<file path="config.mk">
export PLATFORM = asap7
export DESIGN_NAME = sec_timer_bcd
export DESIGN_NICKNAME = d
export VERILOG_FILES = /design/src/rtl/sec_timer_bcd.sv
export SDC_FILE = /design/constraint.sdc
export NUM_CORES = 1
export LEC_CHECK = 0
export BUFFER_PORTS_ARGS = -buffer_cell BUFx2_ASAP7_75t_R
export CAP_MARGIN = 20
export CORE_ASPECT_RATIO = 1.5
export CORE_MARGIN = 1
export CORE_UTILIZATION = 35
export CORNER = WC
export DETAILED_ROUTE_END_ITERATION = 8
export HOLD_SLACK_MARGIN = 15.0
export PLACE_DENSITY = 0.61
export SETUP_SLACK_MARGIN = 2.0
export SLEW_MARGIN = 20
export SYNTH_ARGS = -nofsm -noshare
export SYNTH_HDL_FRONTEND = slang
export SYNTH_SLANG_ARGS = --single-unit
</file>
<file path="constraint.sdc">
# times in ps, capacitances in fF
create_clock -name clk -period 775 [get_ports clk]
set_input_delay 38.75 -clock clk [delete_from_list [all_inputs] [get_ports clk]]
set_output_delay 38.75 -clock clk [all_outputs]
set_load 0.5 [all_outputs]
</file>
<file path="src/rtl/sec_timer_bcd.sv">
// sec_timer_bcd: mm:ss BCD up/down timer advanced by a synchronized one-per-second tick level input
module sec_timer_bcd #(
    parameter int MAX_MIN = 59
) (
    input  logic       clk,
    input  logic       rst,
    input  logic       tick_in,
    input  logic       start,
    input  logic       stop,
    input  logic       clear,
    input  logic       load,
    input  logic       dir,
    input  logic [7:0] preset_min,
    input  logic [7:0] preset_sec,
    output logic [7:0] min_bcd,
    output logic [7:0] sec_bcd,
    output logic       running,
    output logic       sec_pulse,
    output logic       done,
    output logic       load_err
);
    localparam logic [7:0] MAX_BCD = 8'(((MAX_MIN / 10) << 4) | (MAX_MIN % 10));

    typedef enum logic [1:0] {IDLE, RUN, PAUSE, DONE} state_t;

    state_t     state, state_nx;
    logic       s1, s2, prev, tick;
    logic [7:0] cnt_min, cnt_sec, min_nx, sec_nx;
    logic       preset_ok, pulse_nx, done_nx, err_nx;

    function automatic logic [7:0] bcd_inc(input logic [7:0] v);
        return v[3:0] == 4'd9 ? {v[7:4] + 4'd1, 4'd0} : {v[7:4], v[3:0] + 4'd1};
    endfunction

    function automatic logic [7:0] bcd_dec(input logic [7:0] v);
        return v[3:0] == 4'd0 ? {v[7:4] - 4'd1, 4'd9} : {v[7:4], v[3:0] - 4'd1};
    endfunction

    function automatic logic is_term(input logic [7:0] m, input logic [7:0] s, input logic d);
        return d ? (m == 8'h00 && s == 8'h00) : (m == MAX_BCD && s == 8'h59);
    endfunction

    assign tick = s2 & ~prev;

    assign cnt_sec = dir ? (sec_bcd == 8'h00 ? 8'h59 : bcd_dec(sec_bcd))
                         : (sec_bcd == 8'h59 ? 8'h00 : bcd_inc(sec_bcd));
    assign cnt_min = dir ? (sec_bcd == 8'h00 ? bcd_dec(min_bcd) : min_bcd)
                         : (sec_bcd == 8'h59 ? bcd_inc(min_bcd) : min_bcd);

    assign preset_ok = preset_min[7:4] <= 4'd9 && preset_min[3:0] <= 4'd9 &&
                       preset_sec[7:4] <= 4'd5 && preset_sec[3:0] <= 4'd9 &&
                       8'(preset_min[7:4]) * 8'd10 + 8'(preset_min[3:0]) <= 8'(MAX_MIN);

    always_comb begin
        state_nx = state;
        min_nx   = min_bcd;
        sec_nx   = sec_bcd;
        pulse_nx = 1'b0;
        done_nx  = 1'b0;
        err_nx   = 1'b0;
        if (clear) begin
            state_nx = IDLE;
            min_nx   = 8'h00;
            sec_nx   = 8'h00;
        end else if (load) begin
            if (preset_ok) begin
                state_nx = IDLE;
                min_nx   = preset_min;
                sec_nx   = preset_sec;
            end else begin
                err_nx = 1'b1;
            end
        end else if (stop) begin
            state_nx = state == RUN ? PAUSE : state;
        end else if (start && (state == IDLE || state == PAUSE)) begin
            state_nx = is_term(min_bcd, sec_bcd, dir) ? state : RUN;
        end else if (tick && state == RUN) begin
            // A direction flip can leave RUN sitting on the new terminal; stop there rather than wrap.
            if (is_term(min_bcd, sec_bcd, dir)) begin
                state_nx = DONE;
                done_nx  = 1'b1;
            end else begin
                min_nx   = cnt_min;
                sec_nx   = cnt_sec;
                pulse_nx = 1'b1;
                done_nx  = is_term(cnt_min, cnt_sec, dir);
                state_nx = done_nx ? DONE : RUN;
            end
        end
    end

    always_ff @(posedge clk) begin
        if (rst) begin
            s1        <= 1'b0;
            s2        <= 1'b0;
            prev      <= 1'b0;
            state     <= IDLE;
            min_bcd   <= 8'h00;
            sec_bcd   <= 8'h00;
            running   <= 1'b0;
            sec_pulse <= 1'b0;
            done      <= 1'b0;
            load_err  <= 1'b0;
        end else begin
            s1        <= tick_in;
            s2        <= s1;
            prev      <= s2;
            state     <= state_nx;
            min_bcd   <= min_nx;
            sec_bcd   <= sec_nx;
            running   <= state_nx == RUN;
            sec_pulse <= pulse_nx;
            done      <= done_nx;
            load_err  <= err_nx;
        end
    end
endmodule
</file>
<file path="asap7_excerpts/config.mk">
# From asap7/config.mk (excerpt)
# The design's config.mk overrides what is set with ?=.
export DONT_USE_CELLS          = *x1p*_ASAP7* *xp*_ASAP7*
export DONT_USE_CELLS          += SDF* ICG*
export IO_PLACER_H             ?= M4
export IO_PLACER_V             ?= M5
export PLACE_DENSITY ?= 0.60
export MIN_ROUTING_LAYER       ?= M2
export MIN_CLK_ROUTING_LAYER   ?= M4
export MAX_ROUTING_LAYER       ?= M7
</file>
<file path="asap7_excerpts/tech.lef">
# From asap7/lef/asap7_tech_1x_201209.lef (excerpt)
LAYER M2
  TYPE ROUTING ;
  DIRECTION HORIZONTAL ;
  WIDTH 0.018 ;
  PITCH 0.045 0.036 ;
END M2
LAYER M3
  TYPE ROUTING ;
  DIRECTION VERTICAL ;
  PITCH 0.036 ;
  WIDTH 0.018 ;
END M3
LAYER M4
  TYPE ROUTING ;
  DIRECTION HORIZONTAL ;
  PITCH 0.048 ;
  WIDTH 0.024 ;
END M4
LAYER M5
  TYPE ROUTING ;
  DIRECTION VERTICAL ;
  PITCH 0.048 ;
  WIDTH 0.024 ;
END M5
LAYER M6
  TYPE ROUTING ;
  DIRECTION HORIZONTAL ;
  PITCH 0.064 ;
  WIDTH 0.032 ;
END M6
LAYER M7
  TYPE ROUTING ;
  DIRECTION VERTICAL ;
  PITCH 0.064 ;
  WIDTH 0.032 ;
  TYPE ROUTING ;
  DIRECTION VERTICAL ;
END M7
# From asap7/lef/asap7sc7p5t_28_R_1x_220121a.lef (excerpt)
SITE asap7sc7p5t
  CLASS CORE ;
  SIZE 0.054 BY 0.270 ;
END asap7sc7p5t
</file>
<file path="asap7_excerpts/setRC.tcl">
# From asap7/setRC.tcl (excerpt)
# Resistance in kohm and capacitance in fF, per um of wire. Final timing uses extracted values instead.
set_layer_rc -layer M2 -resistance 4.62311E-02 -capacitance 1.84542E-01
set_layer_rc -layer M3 -resistance 3.63251E-02 -capacitance 1.53955E-01
set_layer_rc -layer M4 -resistance 2.03083E-02 -capacitance 1.89434E-01
set_layer_rc -layer M5 -resistance 1.93005E-02 -capacitance 1.71593E-01
set_layer_rc -layer M6 -resistance 1.18619E-02 -capacitance 1.76146E-01
set_layer_rc -layer M7 -resistance 1.25311E-02 -capacitance 1.47030E-01
set_wire_rc -signal -resistance 3.23151E-02 -capacitance 1.73323E-01
set_wire_rc -clock -resistance 5.13971E-02 -capacitance 1.44549E-01
</file>
<file path="asap7_excerpts/cells.lib">
/* An excerpt, not the whole library; the values are those that the flow read. It holds, for a
   selection of cell families, the type with the most instances after synthesis of the first run.
   Some cells of the worst setup path after synthesis of the first run are included. Delay tables
   are given for some arcs of that path, cut to the rows and columns near its slews and loads. All
   files have the units and conditions of the first. Everything else is left out. */
/* asap7/lib/NLDM/asap7sc7p5t_AO_RVT_SS_nldm_211120.lib.gz */
library (asap7sc7p5t_AO_RVT_SS_nldm_211120) {
  delay_model : table_lookup;
  capacitive_load_unit (1,ff);
  leakage_power_unit : "1pW";
  time_unit : "1ps";
  voltage_unit : "1V";
  nom_temperature : 100;
  nom_voltage : 0.63;
  operating_conditions (PVT_0P63V_100C) {
    process : 1;
    temperature : 100;
    voltage : 0.63;
  }
  cell (AO21x1_ASAP7_75t_R) {
    area : 0.08748;
    leakage_power () {
      value : 1595.57;
    }
    pin (Y) {
      direction : output;
      function : "(A1 * A2) + (B)";
    }
    pin (A1) {
      direction : input;
      capacitance : 0.514506;
    }
    pin (A2) {
      direction : input;
      capacitance : 0.528252;
    }
    pin (B) {
      direction : input;
      capacitance : 0.529141;
    }
  }
}
/* asap7/lib/NLDM/asap7sc7p5t_INVBUF_RVT_SS_nldm_220122.lib.gz */
library (asap7sc7p5t_INVBUF_RVT_SS_nldm_211120) {
  lu_table_template (delay_template_7x7_x1) {
    variable_1 : input_net_transition;
    variable_2 : total_output_net_capacitance;
  }
  cell (BUFx2_ASAP7_75t_R) {
    area : 0.0729;
    leakage_power () {
      value : 1885.9;
    }
    pin (Y) {
      direction : output;
      function : "A";
    }
    pin (A) {
      direction : input;
      capacitance : 0.5065;
    }
  }
  cell (INVx1_ASAP7_75t_R) {
    area : 0.04374;
    leakage_power () {
      value : 707.158;
    }
    pin (Y) {
      direction : output;
      function : "!A";
    }
    pin (A) {
      direction : input;
      capacitance : 0.578766;
    }
  }
  cell (INVx3_ASAP7_75t_R) {
    area : 0.0729;
    pin (Y) {
      direction : output;
      function : "!A";
      timing () {
        related_pin : "A";
        timing_sense : negative_unate;
        timing_type : combinational;
        cell_fall (delay_template_7x7_x1) {
          index_1 ("20, 40, 80");
          index_2 ("2.88, 5.76");
          values ( \
            "14.3869, 19.3142", \
            "19.5175, 26.2252", \
            "26.2912, 36.0137" \
          );
        }
      }
    }
    pin (A) {
      direction : input;
      capacitance : 1.64217;
    }
  }
}
/* asap7/lib/NLDM/asap7sc7p5t_OA_RVT_SS_nldm_211120.lib.gz */
library (asap7sc7p5t_OA_RVT_SS_nldm_211120) {
  lu_table_template (delay_template_7x7_x1) {
    variable_1 : input_net_transition;
    variable_2 : total_output_net_capacitance;
  }
  cell (OA21x2_ASAP7_75t_R) {
    area : 0.10206;
    pin (Y) {
      direction : output;
      function : "(A1 * B) + (A2 * B)";
      timing () {
        related_pin : "A1";
        timing_sense : positive_unate;
        timing_type : combinational;
        cell_rise (delay_template_7x7_x1) {
          index_1 ("20, 40");
          index_2 ("1.44, 2.88");
          values ( \
            "35.1807, 40.9632", \
            "41.7221, 47.4843" \
          );
        }
      }
    }
    pin (A1) {
      direction : input;
      capacitance : 0.513005;
    }
    pin (A2) {
      direction : input;
      capacitance : 0.542924;
    }
    pin (B) {
      direction : input;
      capacitance : 0.531608;
    }
  }
}
/* asap7/lib/NLDM/asap7sc7p5t_SEQ_RVT_SS_nldm_220123.lib */
library (asap7sc7p5t_SEQ_RVT_SS_nldm_220123) {
  lu_table_template (delay_template_7x7) {
    variable_1 : input_net_transition;
    variable_2 : total_output_net_capacitance;
  }
  cell (DFFHQNx1_ASAP7_75t_R) {
    area : 0.2916;
    pin (QN) {
      direction : output;
      function : "IQN";
      timing () {
        related_pin : "CLK";
        timing_sense : non_unate;
        timing_type : rising_edge;
        cell_rise (delay_template_7x7) {
          index_1 ("5, 10, 20");
          index_2 ("2.88, 5.76, 11.52");
          values ( \
            "89.0468, 110.158, 148.157", \
            "90.8545, 111.962, 149.964", \
            "94.5251, 115.641, 153.635" \
          );
        }
      }
    }
    pin (CLK) {
      direction : input;
      capacitance : 0.446638;
    }
    pin (D) {
      direction : input;
      capacitance : 0.524726;
    }
    ff (IQN,IQNN) {
      clocked_on : "CLK";
      next_state : "!D";
    }
  }
}
/* asap7/lib/NLDM/asap7sc7p5t_SIMPLE_RVT_SS_nldm_211120.lib.gz */
library (asap7sc7p5t_SIMPLE_RVT_SS_nldm_211120) {
  lu_table_template (delay_template_7x7_x1) {
    variable_1 : input_net_transition;
    variable_2 : total_output_net_capacitance;
  }
  cell (OR5x1_ASAP7_75t_R) {
    area : 0.11664;
    pin (Y) {
      direction : output;
      function : "(A) + (B) + (C) + (D) + (E)";
      timing () {
        related_pin : "E";
        timing_sense : positive_unate;
        timing_type : combinational;
        cell_fall (delay_template_7x7_x1) {
          index_1 ("40, 80, 160");
          index_2 ("0.72, 1.44");
          values ( \
            "76.7967, 83.8743", \
            "81.9727, 89.0235", \
            "88.1221, 95.5176" \
          );
        }
      }
    }
    pin (A) {
      direction : input;
      capacitance : 0.483058;
    }
    pin (B) {
      direction : input;
      capacitance : 0.434739;
    }
    pin (C) {
      direction : input;
      capacitance : 0.433194;
    }
    pin (D) {
      direction : input;
      capacitance : 0.434474;
    }
    pin (E) {
      direction : input;
      capacitance : 0.47167;
    }
  }
}
</file>
-- Cells and area after synthesis of the first run, for the excerpt's cell types
- instances and area (cell ; count ; total area (sq um)):
    INVx1 ; 30 ; 1.312
    AO21x1 ; 27 ; 2.362
    BUFx2 ; 26 ; 1.895
    DFFHQNx1 ; 25 ; 7.290
    OA21x2 ; 12 ; 1.225
    OR5x1 ; 5 ; 0.583
    INVx3 ; 1 ; 0.073
    types not in the excerpt (29) ; 180 ; 19.596
    total ; 306 ; 34.336

-- Cell delays on the worst setup path before layout of the first run
Ideal clock, no wire load.
- path kind: flip-flop to flip-flop
- clock arrival at the launching flip-flop: 0.0 ps
- arc by arc (cell ; timing arc ; transitions ; slew at the input (ps) ; load capacitance (fF) ; arc delay (ps)):
    DFFHQNx1 ; CLK to QN ; rise to rise ; 0.0 ; 4.09 ; 96.1
    INVx3 ; A to Y ; rise to fall ; 75.0 ; 3.33 ; 26.9
    OR4x1 ; C to Y ; fall to fall ; 28.8 ; 3.94 ; 82.8
    OR5x1 ; E to Y ; fall to fall ; 54.1 ; 1.06 ; 81.9
    AO21x2 ; A2 to Y ; fall to fall ; 30.4 ; 2.80 ; 48.0
    XNOR2x1 ; B to Y ; fall to rise ; 24.8 ; 1.00 ; 21.5
    AND5x1 ; E to Y ; rise to rise ; 34.2 ; 1.48 ; 69.1
    OA211x2 ; A1 to Y ; rise to rise ; 35.8 ; 1.67 ; 48.2
    OA21x2 ; A1 to Y ; rise to rise ; 24.2 ; 0.52 ; 32.9
- arrival time: 507.5 ps
- required time: 746.7 ps
- path slack: 239.3 ps

==> impl_metrics.yaml, run 1 <==
drt:
  drt_iter0_drc: 29
  dr.pass1.iters: 3
  ant_nets: 0
  via_per_inst: 6.63
  via_count: 2740
  drc: 0
  drt_wl_total_um: 792
  post_drt_wl_per_cell_um: 1.92
synth:
  async_reset_ff_frac: 0
  synth_seq_cells: 25
  synth_fp_nets: 330
  synthAdderAreaFrac: 0
  syn_inst: 306
  synthTopCellsByArea: "DFFHQNx1 (21%), AO21x1 (6.9%), NAND2x1 (5.9%)"
  seq_area_frac_synth: 0.212
  synth_xor_xnor_area_share: 0.0437
  synthFlopType: "DFFHQNx1"
  yosys.area_share.simple: 0.321
  synth_top_area_cell: "DFFHQNx1"
  yosysWarnings: 1
  synth_comb_area_leader: "simple AND/OR/NAND/NOR gates"
  syn_area_um2: 34.3
  synth_compound_area_frac: 0.281
  synth_top_cell_area_share: 0.212
  syn_area_per_cell_um2: 0.112
  ys_types: 36
clocking:
  cts_root_buffer: "BUFx4"
  clkLatencyLatePin_ps: 82
  clkSlewWorstSetupHoldPaths_ps: 48
  cts.sinks: 25
  cts_tree: "done"
  clockBufferDepth: 2
  hold_buffers: 5
  cts_buffers: 3
  cts_setup_buffers: 0
  htree_levels: 1
  cts_resized: 0
placed_design:
  dp_slack_ps: 177
  io_buffers: 43
  gp_congestion: 0.554
  dp_hpwl_um: 614
power_and_ir_drop:
  powerDensity_nw_per_um2: 1710
  p_leak_nw: 493
  vdd_ir_drop_max_v: 0.000748
timing:
  fin_crit_sh: 0.788
  timing.fmax_ghz: 1.64
  setup_tns_ps: 0
  fin_ws_ps: 164
  maxSlewViolCount: 0
  setup_violations: 0
  worst_pin_slew_ps: 230
  slew_headroom: 0.281
  skew_ps: 5.32
  min_period_ps: 611
  rsz0062_at_grt: "false"
  hold_viol: 0
finish:
  layout.nets: 350
  antenna_cells: 0
  drive_above_1_share: 0.363
  area_delta_synth_final_pct: 10.1
critical_path:
  cp-end-kind: "flop"
  path_cells: "INVx1, OR4x1, OA31x2, OR3x1, AOI22x1, BUFx2, AO21x1, NAND2x1, OA211x2"
  startpoint_type: "flop"
  required_ps: 856
  crit_slowest_cell: "DFFHQNx1"
  path_delay_family: "compound AO/OA/AOI/OAI gates"
  r2r_cells: 9
  cp_num_cells: 9
  critical_path_class: "flop to flop"
  critPathMaxStageDelay_ps: 142
  arrival_ps: 692
  crit_buf_inv: 2
  critical_path.max_fanout: 20
worst_hold_path:
  holdCritPathClass: "input pin to flop"
  hold_depth: 4
floorplanning:
  die_y_um: 14.1
  start_util: 0.359
  core_um2: 95.6
  die_w_um: 10.1
  ios: 44
  rows: 44
  dieArea_um2: 143
global_routing:
  grt_pass1_vias: 2622
  grt_pass1_wl_mm: 1.26
  track_usage: 0.0696
  grt_overflow: 0
  grt_max_degree: 34
job:
  drv_cap: 0
outcome:
  status: "finished clean"
Yosys cell counts (all sizes together) (2+ instances only):
cell,number
AO31,2
AND2,15
OR3,6
AO21,28
OAI21,5
BUF,36
AND5,4
AND4,13
AOI211,4
OR5,5
AO32,4
XNOR2,9
NAND2,23
AND3,13
NOR2,22
OR4,8
INV,34
OR2,5
AOI22,2
AOI21,9
OA21,12
OA211,16
DFFHQN,25
NOR3,3
layout make-up:
| class | count | area (um2) |
|---|---|---|
| Fill cell | 531 | 57.8 |
| Clock inverter | 1 | 0.117 |
| Timing Repair Buffer | 51 | 3.72 |
| Tap cell | 88 | 2.57 |
| Sequential cell | 25 | 7.29 |
| Inverter | 34 | 1.62 |
| Multi-Input combinational cell | 211 | 22.2 |
| Clock buffer | 3 | 0.306 |
power breakdown:
group          switching, W  internal [W]  leakage [nW]
clock             0.0000111    0.00000635          7.07
sequential      0.000000554     0.0000303          63.7
combinational    0.00000802    0.00000797           423
placed cells by master (no fill, tap or decap):
master     n
OA222x2    1
OR2x2      5
AND5x1     4
OR3x1      6
DFFHQNx1  25
AO221x1    1
NOR2x1    22
BUFx4      3
NAND2x1   23
OR5x1      5
AOI21x1    9
AND4x2     1
INVx3      1
AOI22x1    2
XNOR2x2    5
XNOR2x1    4
BUFx2     51
OA211x2   16
AND2x2    15
AO21x2     1
OAI21x1    5
NOR3x1     3
OA21x2    12
INVx2      2
OA31x2     1
AND3x1    13
AO21x1    27
AOI211x1   4
INVx6      2
OR4x1      8
AO31x2     2
INVx1     30
AO32x1     4
AND4x1    12
kinds of logic (layout without fill, tap and decap cells):
| group | count (synthesis) | count (layout) |
|---|---|---|
| compound gates | 85 | 85 |
| xor+xnor | 9 | 9 |
| buf+inv | 70 | 89 |
| flops | 25 | 25 |
| simple gates | 117 | 117 |
layer usage:
metal,wire length (um),global-route usage,vias to the layer above
M1,-,-,1092
M2,283,0.135,1480
M3,431,0.161,138
M4,45,0.0119,30
M5,31,0.0253,0
M6,0,0,0
M7,0,0,-
flip-flops by register name (all words and copies together) (netlist names):
| signal | cells |
|---|---|
| running | 1 |
| sec_pulse | 1 |
| s1 | 1 |
| s2 | 1 |
| load_err | 1 |
| sec_bcd | 8 |
| min_bcd | 8 |
| done | 1 |
| prev | 1 |
| state | 2 |
tightest hold or removal path, delay by kind of cell:
family / cells / cell delay, ps
AO/OA/AOI/OAI: 2 / 50
buffers and inverters: 1 / 24
AND/OR/NAND/NOR: 1 / 12
path summary, 6_finish.rpt:
check | to | start | slack, ps
max | sec_bcd[0] | min_bcd[1] | 164
max reg2reg | sec_bcd[0] | min_bcd[1] | 164
min | min_bcd[0] | preset_min[0] | 16
min reg2reg | s2 | s1 | 73
per-stage QoR:
stage	hold slack (ps)	total power, W	utilization	instance area (um2)	std cells
after floorplan	31.5	0.0000451	-	34.3	306
after global placement	68.9	0.0000483	0.387	37.0	404
after detailed placement	69.0	0.0000483	0.387	37.0	404
after CTS	16.3	0.0000649	0.396	37.8	413
after global routing	16.3	0.0000663	0.396	37.8	413
final	16.1	0.0000648	0.396	37.8	413
Power figures use the tool's default switching activity.
==> run 2: changes to the inputs <==
PLACE_DENSITY = 0.62   (was 0.61)
clock period = 515 ps   (was 775 ps; I/O delays follow)
==> impl_metrics.yaml, run 2 (same netlist as run 1, synthesis figures left out) <==
outcome:
  status: "finished with violations"
  failed_checks: "setup timing"
drt:
  post_drt_wl_per_cell_um: 1.71
  drt_iter0_drc: 25
  drc: 0
  via_count: 2940
  via_per_inst: 6.10
  drt_wl_total_um: 824
  dr.pass1.iters: 4
  ant_nets: 0
floorplanning:
  die_y_um: 14.1
  die_w_um: 10.1
  dieArea_um2: 143
  start_util: 0.359
  rows: 44
  ios: 44
  core_um2: 95.6
critical_path:
  critical_path.max_fanout: 7
  critPathMaxStageDelay_ps: 114
  path_cells: "INVx6, OR4x1, OR4x1, OR3x1, OA211x2, AND5x2, OA211x2, NOR3x1"
  startpoint_type: "flop"
  crit_slowest_cell: "DFFHQNx1"
  arrival_ps: 592
  critical_path_class: "flop to flop"
  crit_buf_inv: 1
  cp-end-kind: "flop"
  path_delay_family: "simple AND/OR/NAND/NOR gates"
  required_ps: 577
global_routing:
  grt_max_degree: 23
  grt_overflow: 0
  grt_pass1_vias: 2817
  grt_pass1_wl_mm: 1.30
  track_usage: 0.0723
finish:
  top_regs: "min_bcd: 8 flops, sec_bcd: 8 flops, state: 2 flops"
  drive_above_1_share: 0.480
  fill_cells: 544
  multi_input_area_um2: 22.4
  most-common-layout-cells: "BUFx2 (103), INVx1 (30), AO21x1 (27), DFFHQNx1 (25), NAND2x1 (23)"
  final_common_cell: "BUFx2"
  antenna_cells: 0
  seqCellArea_um2: 7.29
  fin_area_um2: 43.6
  area_delta_synth_final_pct: 26.9
  layout.nets: 419
timing:
  timing.fmax_ghz: 1.89
  maxSlewViolCount: 0
  skew_ps: 5.11
  rsz0062_at_grt: "true"
  slew_headroom: 0.409
  fin_ws_ps: -14.6
  setup_tns_ps: -39.1
  hold_viol: 0
  worst_pin_slew_ps: 189
  min_period_ps: 530
  setup_violations: 6
  fin_crit_sh: 1.03
worst_hold_path:
  holdCritPathClass: "input pin to flop"
clocking:
  clockBufferDepth: 2
  cts_root_buffer: "BUFx4"
  clkSlewWorstSetupHoldPaths_ps: 47
  cts_tree: "done"
  htree_levels: 1
  cts.sinks: 25
  clkLatencyLatePin_ps: 82
  cts_buffers: 3
placed_design:
  dpl_cell_area_um2: 41.3
  dp_hpwl_um: 666
  dp_slack_ps: -16.7
  io_buffers: 43
  gp_congestion: 0.586
power_and_ir_drop:
  total_power_w: 0.000102
  p_leak_nw: 622
  powerDensity_nw_per_um2: 2340
  vdd_ir_drop_max_v: 0.000975
job:
  drv_cap: 0
[run 2: per-stage QoR]
step | hold slack [ps] | utilization | cells
after CTS | 15.2 | 0.446 | 473
after global routing | 15.2 | 0.456 | 482
final | 16.5 | 0.456 | 482
after detailed placement | 55.8 | 0.432 | 457
after global placement | 55.6 | 0.432 | 457
after floorplan | 18.5 | - | 306
[run 2: repair_timing]
item | CTS | global route
gates cloned | 0 | 1
endpoints found under the setup margin | 5 | 9
pin swaps | 3 | 1
hold buffers | 10 | 1
resized for setup | 2 | 3
hold endpoints to repair | 7 | 1
setup buffers | 2 | 7
[run 2: worst min-delay path: stages]
cell	delay, ps
BUFx2	24
AO21x1	28
OA211x2	46
[run 2: report_power, final]
part            total, W  switching [W]  leakage [nW]  internal (W)
combinational  0.0000296      0.0000135           551     0.0000155
clock          0.0000262      0.0000166          7.07    0.00000954
sequential     0.0000461    0.000000454          63.7     0.0000456
total           0.000102      0.0000306           622     0.0000706
[run 2: final cells by class]
cell class,count,share of cell area
Inverter,34,0.0371
Multi-Input combinational cell,211,0.514
Timing Repair Buffer,120,0.213
Tap cell,88,0.0589
Sequential cell,25,0.167
Clock inverter,1,0.00268
Clock buffer,3,0.00703
[run 2: path summary, 6_finish.rpt]
path / from / endpoint / slack (ps) / cells past startpoint
min reg2reg: s1 / s2 / 73 / 1
max reg2reg: sec_bcd[7] / running / -15 / 8
min: preset_sec[0] / sec_bcd[0] / 16 / 3
max: sec_bcd[7] / running / -15 / 8
[run 2: metal layers]
metal	GRT usage	wire, um	vias to the layer above
M1	-	-	1230
M2	0.132	271	1552
M3	0.174	474	128
M4	0.0111	45	30
M5	0.0268	33	0
M6	0	0	0
M7	0	0	-
==> run 3: changes to the inputs <==
==> constraint.sdc (replaced) <==
# times in ps, capacitances in fF
create_clock -name clk -period 515 [get_ports clk]
set_input_delay 103 -clock clk [delete_from_list [all_inputs] [get_ports clk]]
set_output_delay 103 -clock clk [all_outputs]
set_load 0.5 [all_outputs]
==> impl_metrics.yaml, run 3 (same netlist as run 1, synthesis figures left out) <==
critical_path:
  arrival_ps: 598
  startpoint: "sec_bcd[7]"
  cp-end-kind: "flop"
  path_cells: "INVx6, OR4x1, OR4x1, OR3x1, OA211x2, AND5x2, OA211x2, NOR3x1"
  startpoint_type: "flop"
  critical_path.max_fanout: 7
  critical_path_class: "flop to flop"
  crit_slowest_cell: "DFFHQNx1"
  required_ps: 576
  critPathMaxStageDelay_ps: 119
  worstReg2RegStart: "sec_bcd[7]"
placed_design:
  io_buffers: 43
  dpl_cell_area_um2: 42.3
  gp_congestion: 0.578
  dp_hpwl_um: 679
  dpl.cell_count: 468
  dp_slack_ps: -18.6
drt:
  wl_m3_um: 478
  wl_m4_um: 44
  dr.max_layer_used: "M5"
  via_per_inst: 6.20
  ant_nets: 0
  post_drt_wl_per_cell_um: 1.75
  dr.pass1.iters: 3
  wl_m2_um: 273
  drc: 0
  via_count: 2968
  drt_iter0_drc: 56
  drt_wl_total_um: 836
floorplanning:
  rows: 44
  die_w_um: 10.1
  dieArea_um2: 143
  ios: 44
  start_util: 0.359
  core_um2: 95.6
  die_y_um: 14.1
outcome:
  status: "finished with violations"
  failed_checks: "setup timing"
timing:
  slew_headroom: 0.688
  fin_ws_ps: -21.6
  worst_pin_slew_ps: 99.8
  setup_violations: 9
  setup_tns_ps: -86.4
  hold_viol: 0
  timing.fmax_ghz: 1.86
  rsz0062_at_grt: "true"
  maxSlewViolCount: 0
  fin_crit_sh: 1.04
  skew_ps: 5.93
  min_period_ps: 537
finish:
  layout.nets: 416
  fin_area_um2: 43.5
  fill_cells: 540
  stdcell_count: 479
  final_common_cell: "BUFx2"
  antenna_cells: 0
  utilization: 0.455
  top_regs: "min_bcd: 8 flops, sec_bcd: 8 flops, state: 2 flops"
  area_delta_synth_final_pct: 26.6
  most-common-layout-cells: "BUFx2 (104), INVx1 (30), AO21x1 (27), DFFHQNx1 (25), NAND2x1 (23)"
  drive_above_1_share: 0.476
power_and_ir_drop:
  combPwrFrac: 0.286
  power_frac_seq: 0.455
  switching_power_w: 0.0000305
  clock_power_share: 0.258
  p_leak_nw: 624
  p_sw_frac: 0.301
  powerDensity_nw_per_um2: 2330
  vdd_ir_drop_max_v: 0.00109
  p_int_w: 0.0000702
global_routing:
  track_usage: 0.0725
  grt_max_degree: 19
  grt_pass1_vias: 2808
  grt_pass1_wl_mm: 1.30
  grt_overflow: 0
clocking:
  htree_levels: 1
  cts_tree: "done"
  clkLatencyLatePin_ps: 82
  cts_buffers: 3
  cts_root_buffer: "BUFx4"
  cts.sinks: 25
  clkSlewWorstSetupHoldPaths_ps: 48
  clockBufferDepth: 2
worst_hold_path:
  holdCritPathClass: "input pin to flop"
  worstHoldStart: "rst"
job:
  drv_cap: 0
-- run 3: cell count changes in the layout (fill, tap and decap cells not counted), sizes merged --
cell	delta
BUF	-3
-- run 3: path summary, 6_finish.rpt --
path	endpoint	slack, ps	cells after the start
worst max-delay path	running	-22	8
worst max register to register	running	-22	8
worst min-delay path	s2	39	2
worst min register to register	s2	72	1
-- run 3: critical path: cells and delay by family, from the launching register on --
family          cells  cell delay [ps]
flops               1              119
buf+inv             1               19
simple gates        5              255
compound gates      2              121
-- run 3: metal layers --
layer / GRT usage / vias up
M1: - / 1224
M2: 0.134 / 1567
M3: 0.173 / 145
M4: 0.0102 / 32
M5: 0.0280 / 0
M6: 0 / 0
M7: 0 / -
-- run 3: what timing repair did --
item                                   CTS  global route
setup endpoints to repair                7            10
gates cloned                             0             1
pin swaps                                8             5
hold buffers                             0             0
setup buffers                            2             4
endpoints found under the hold margin    0             0
resized for setup                        1             3
-- run 3: layout make-up --
class | instances | area [um2] | area share
clock buffer | 3 | 0.306 | 0.00704
multi-input combinational | 211 | 22.4 | 0.515
sequential | 25 | 7.29 | 0.168
clock inverter | 1 | 0.117 | 0.00268
inverter | 34 | 1.62 | 0.0372
timing repair buffer | 117 | 9.19 | 0.211
tap | 88 | 2.57 | 0.0590
-- run 3: power groups by stage --
| stage | Combinational, W | Sequential [W] | Clock (W) |
|---|---|---|---|
| after floorplan | 0.0000199 | 0.0000480 | 0 |
| after global placement | 0.0000284 | 0.0000481 | 0 |
| after detailed placement | 0.0000285 | 0.0000481 | 0 |
| after CTS | 0.0000287 | 0.0000461 | 0.0000264 |
| after global routing | 0.0000304 | 0.0000462 | 0.0000280 |
| final | 0.0000290 | 0.0000461 | 0.0000262 |
-- run 3: through the flow --
stage,total power [W],hold WS [ps]
floorplan,0.0000679,70.2
global placement,0.0000765,72.0
detailed placement,0.0000766,73.2
CTS,0.000101,39.0
global route,0.000105,36.8
finish,0.000101,39.4
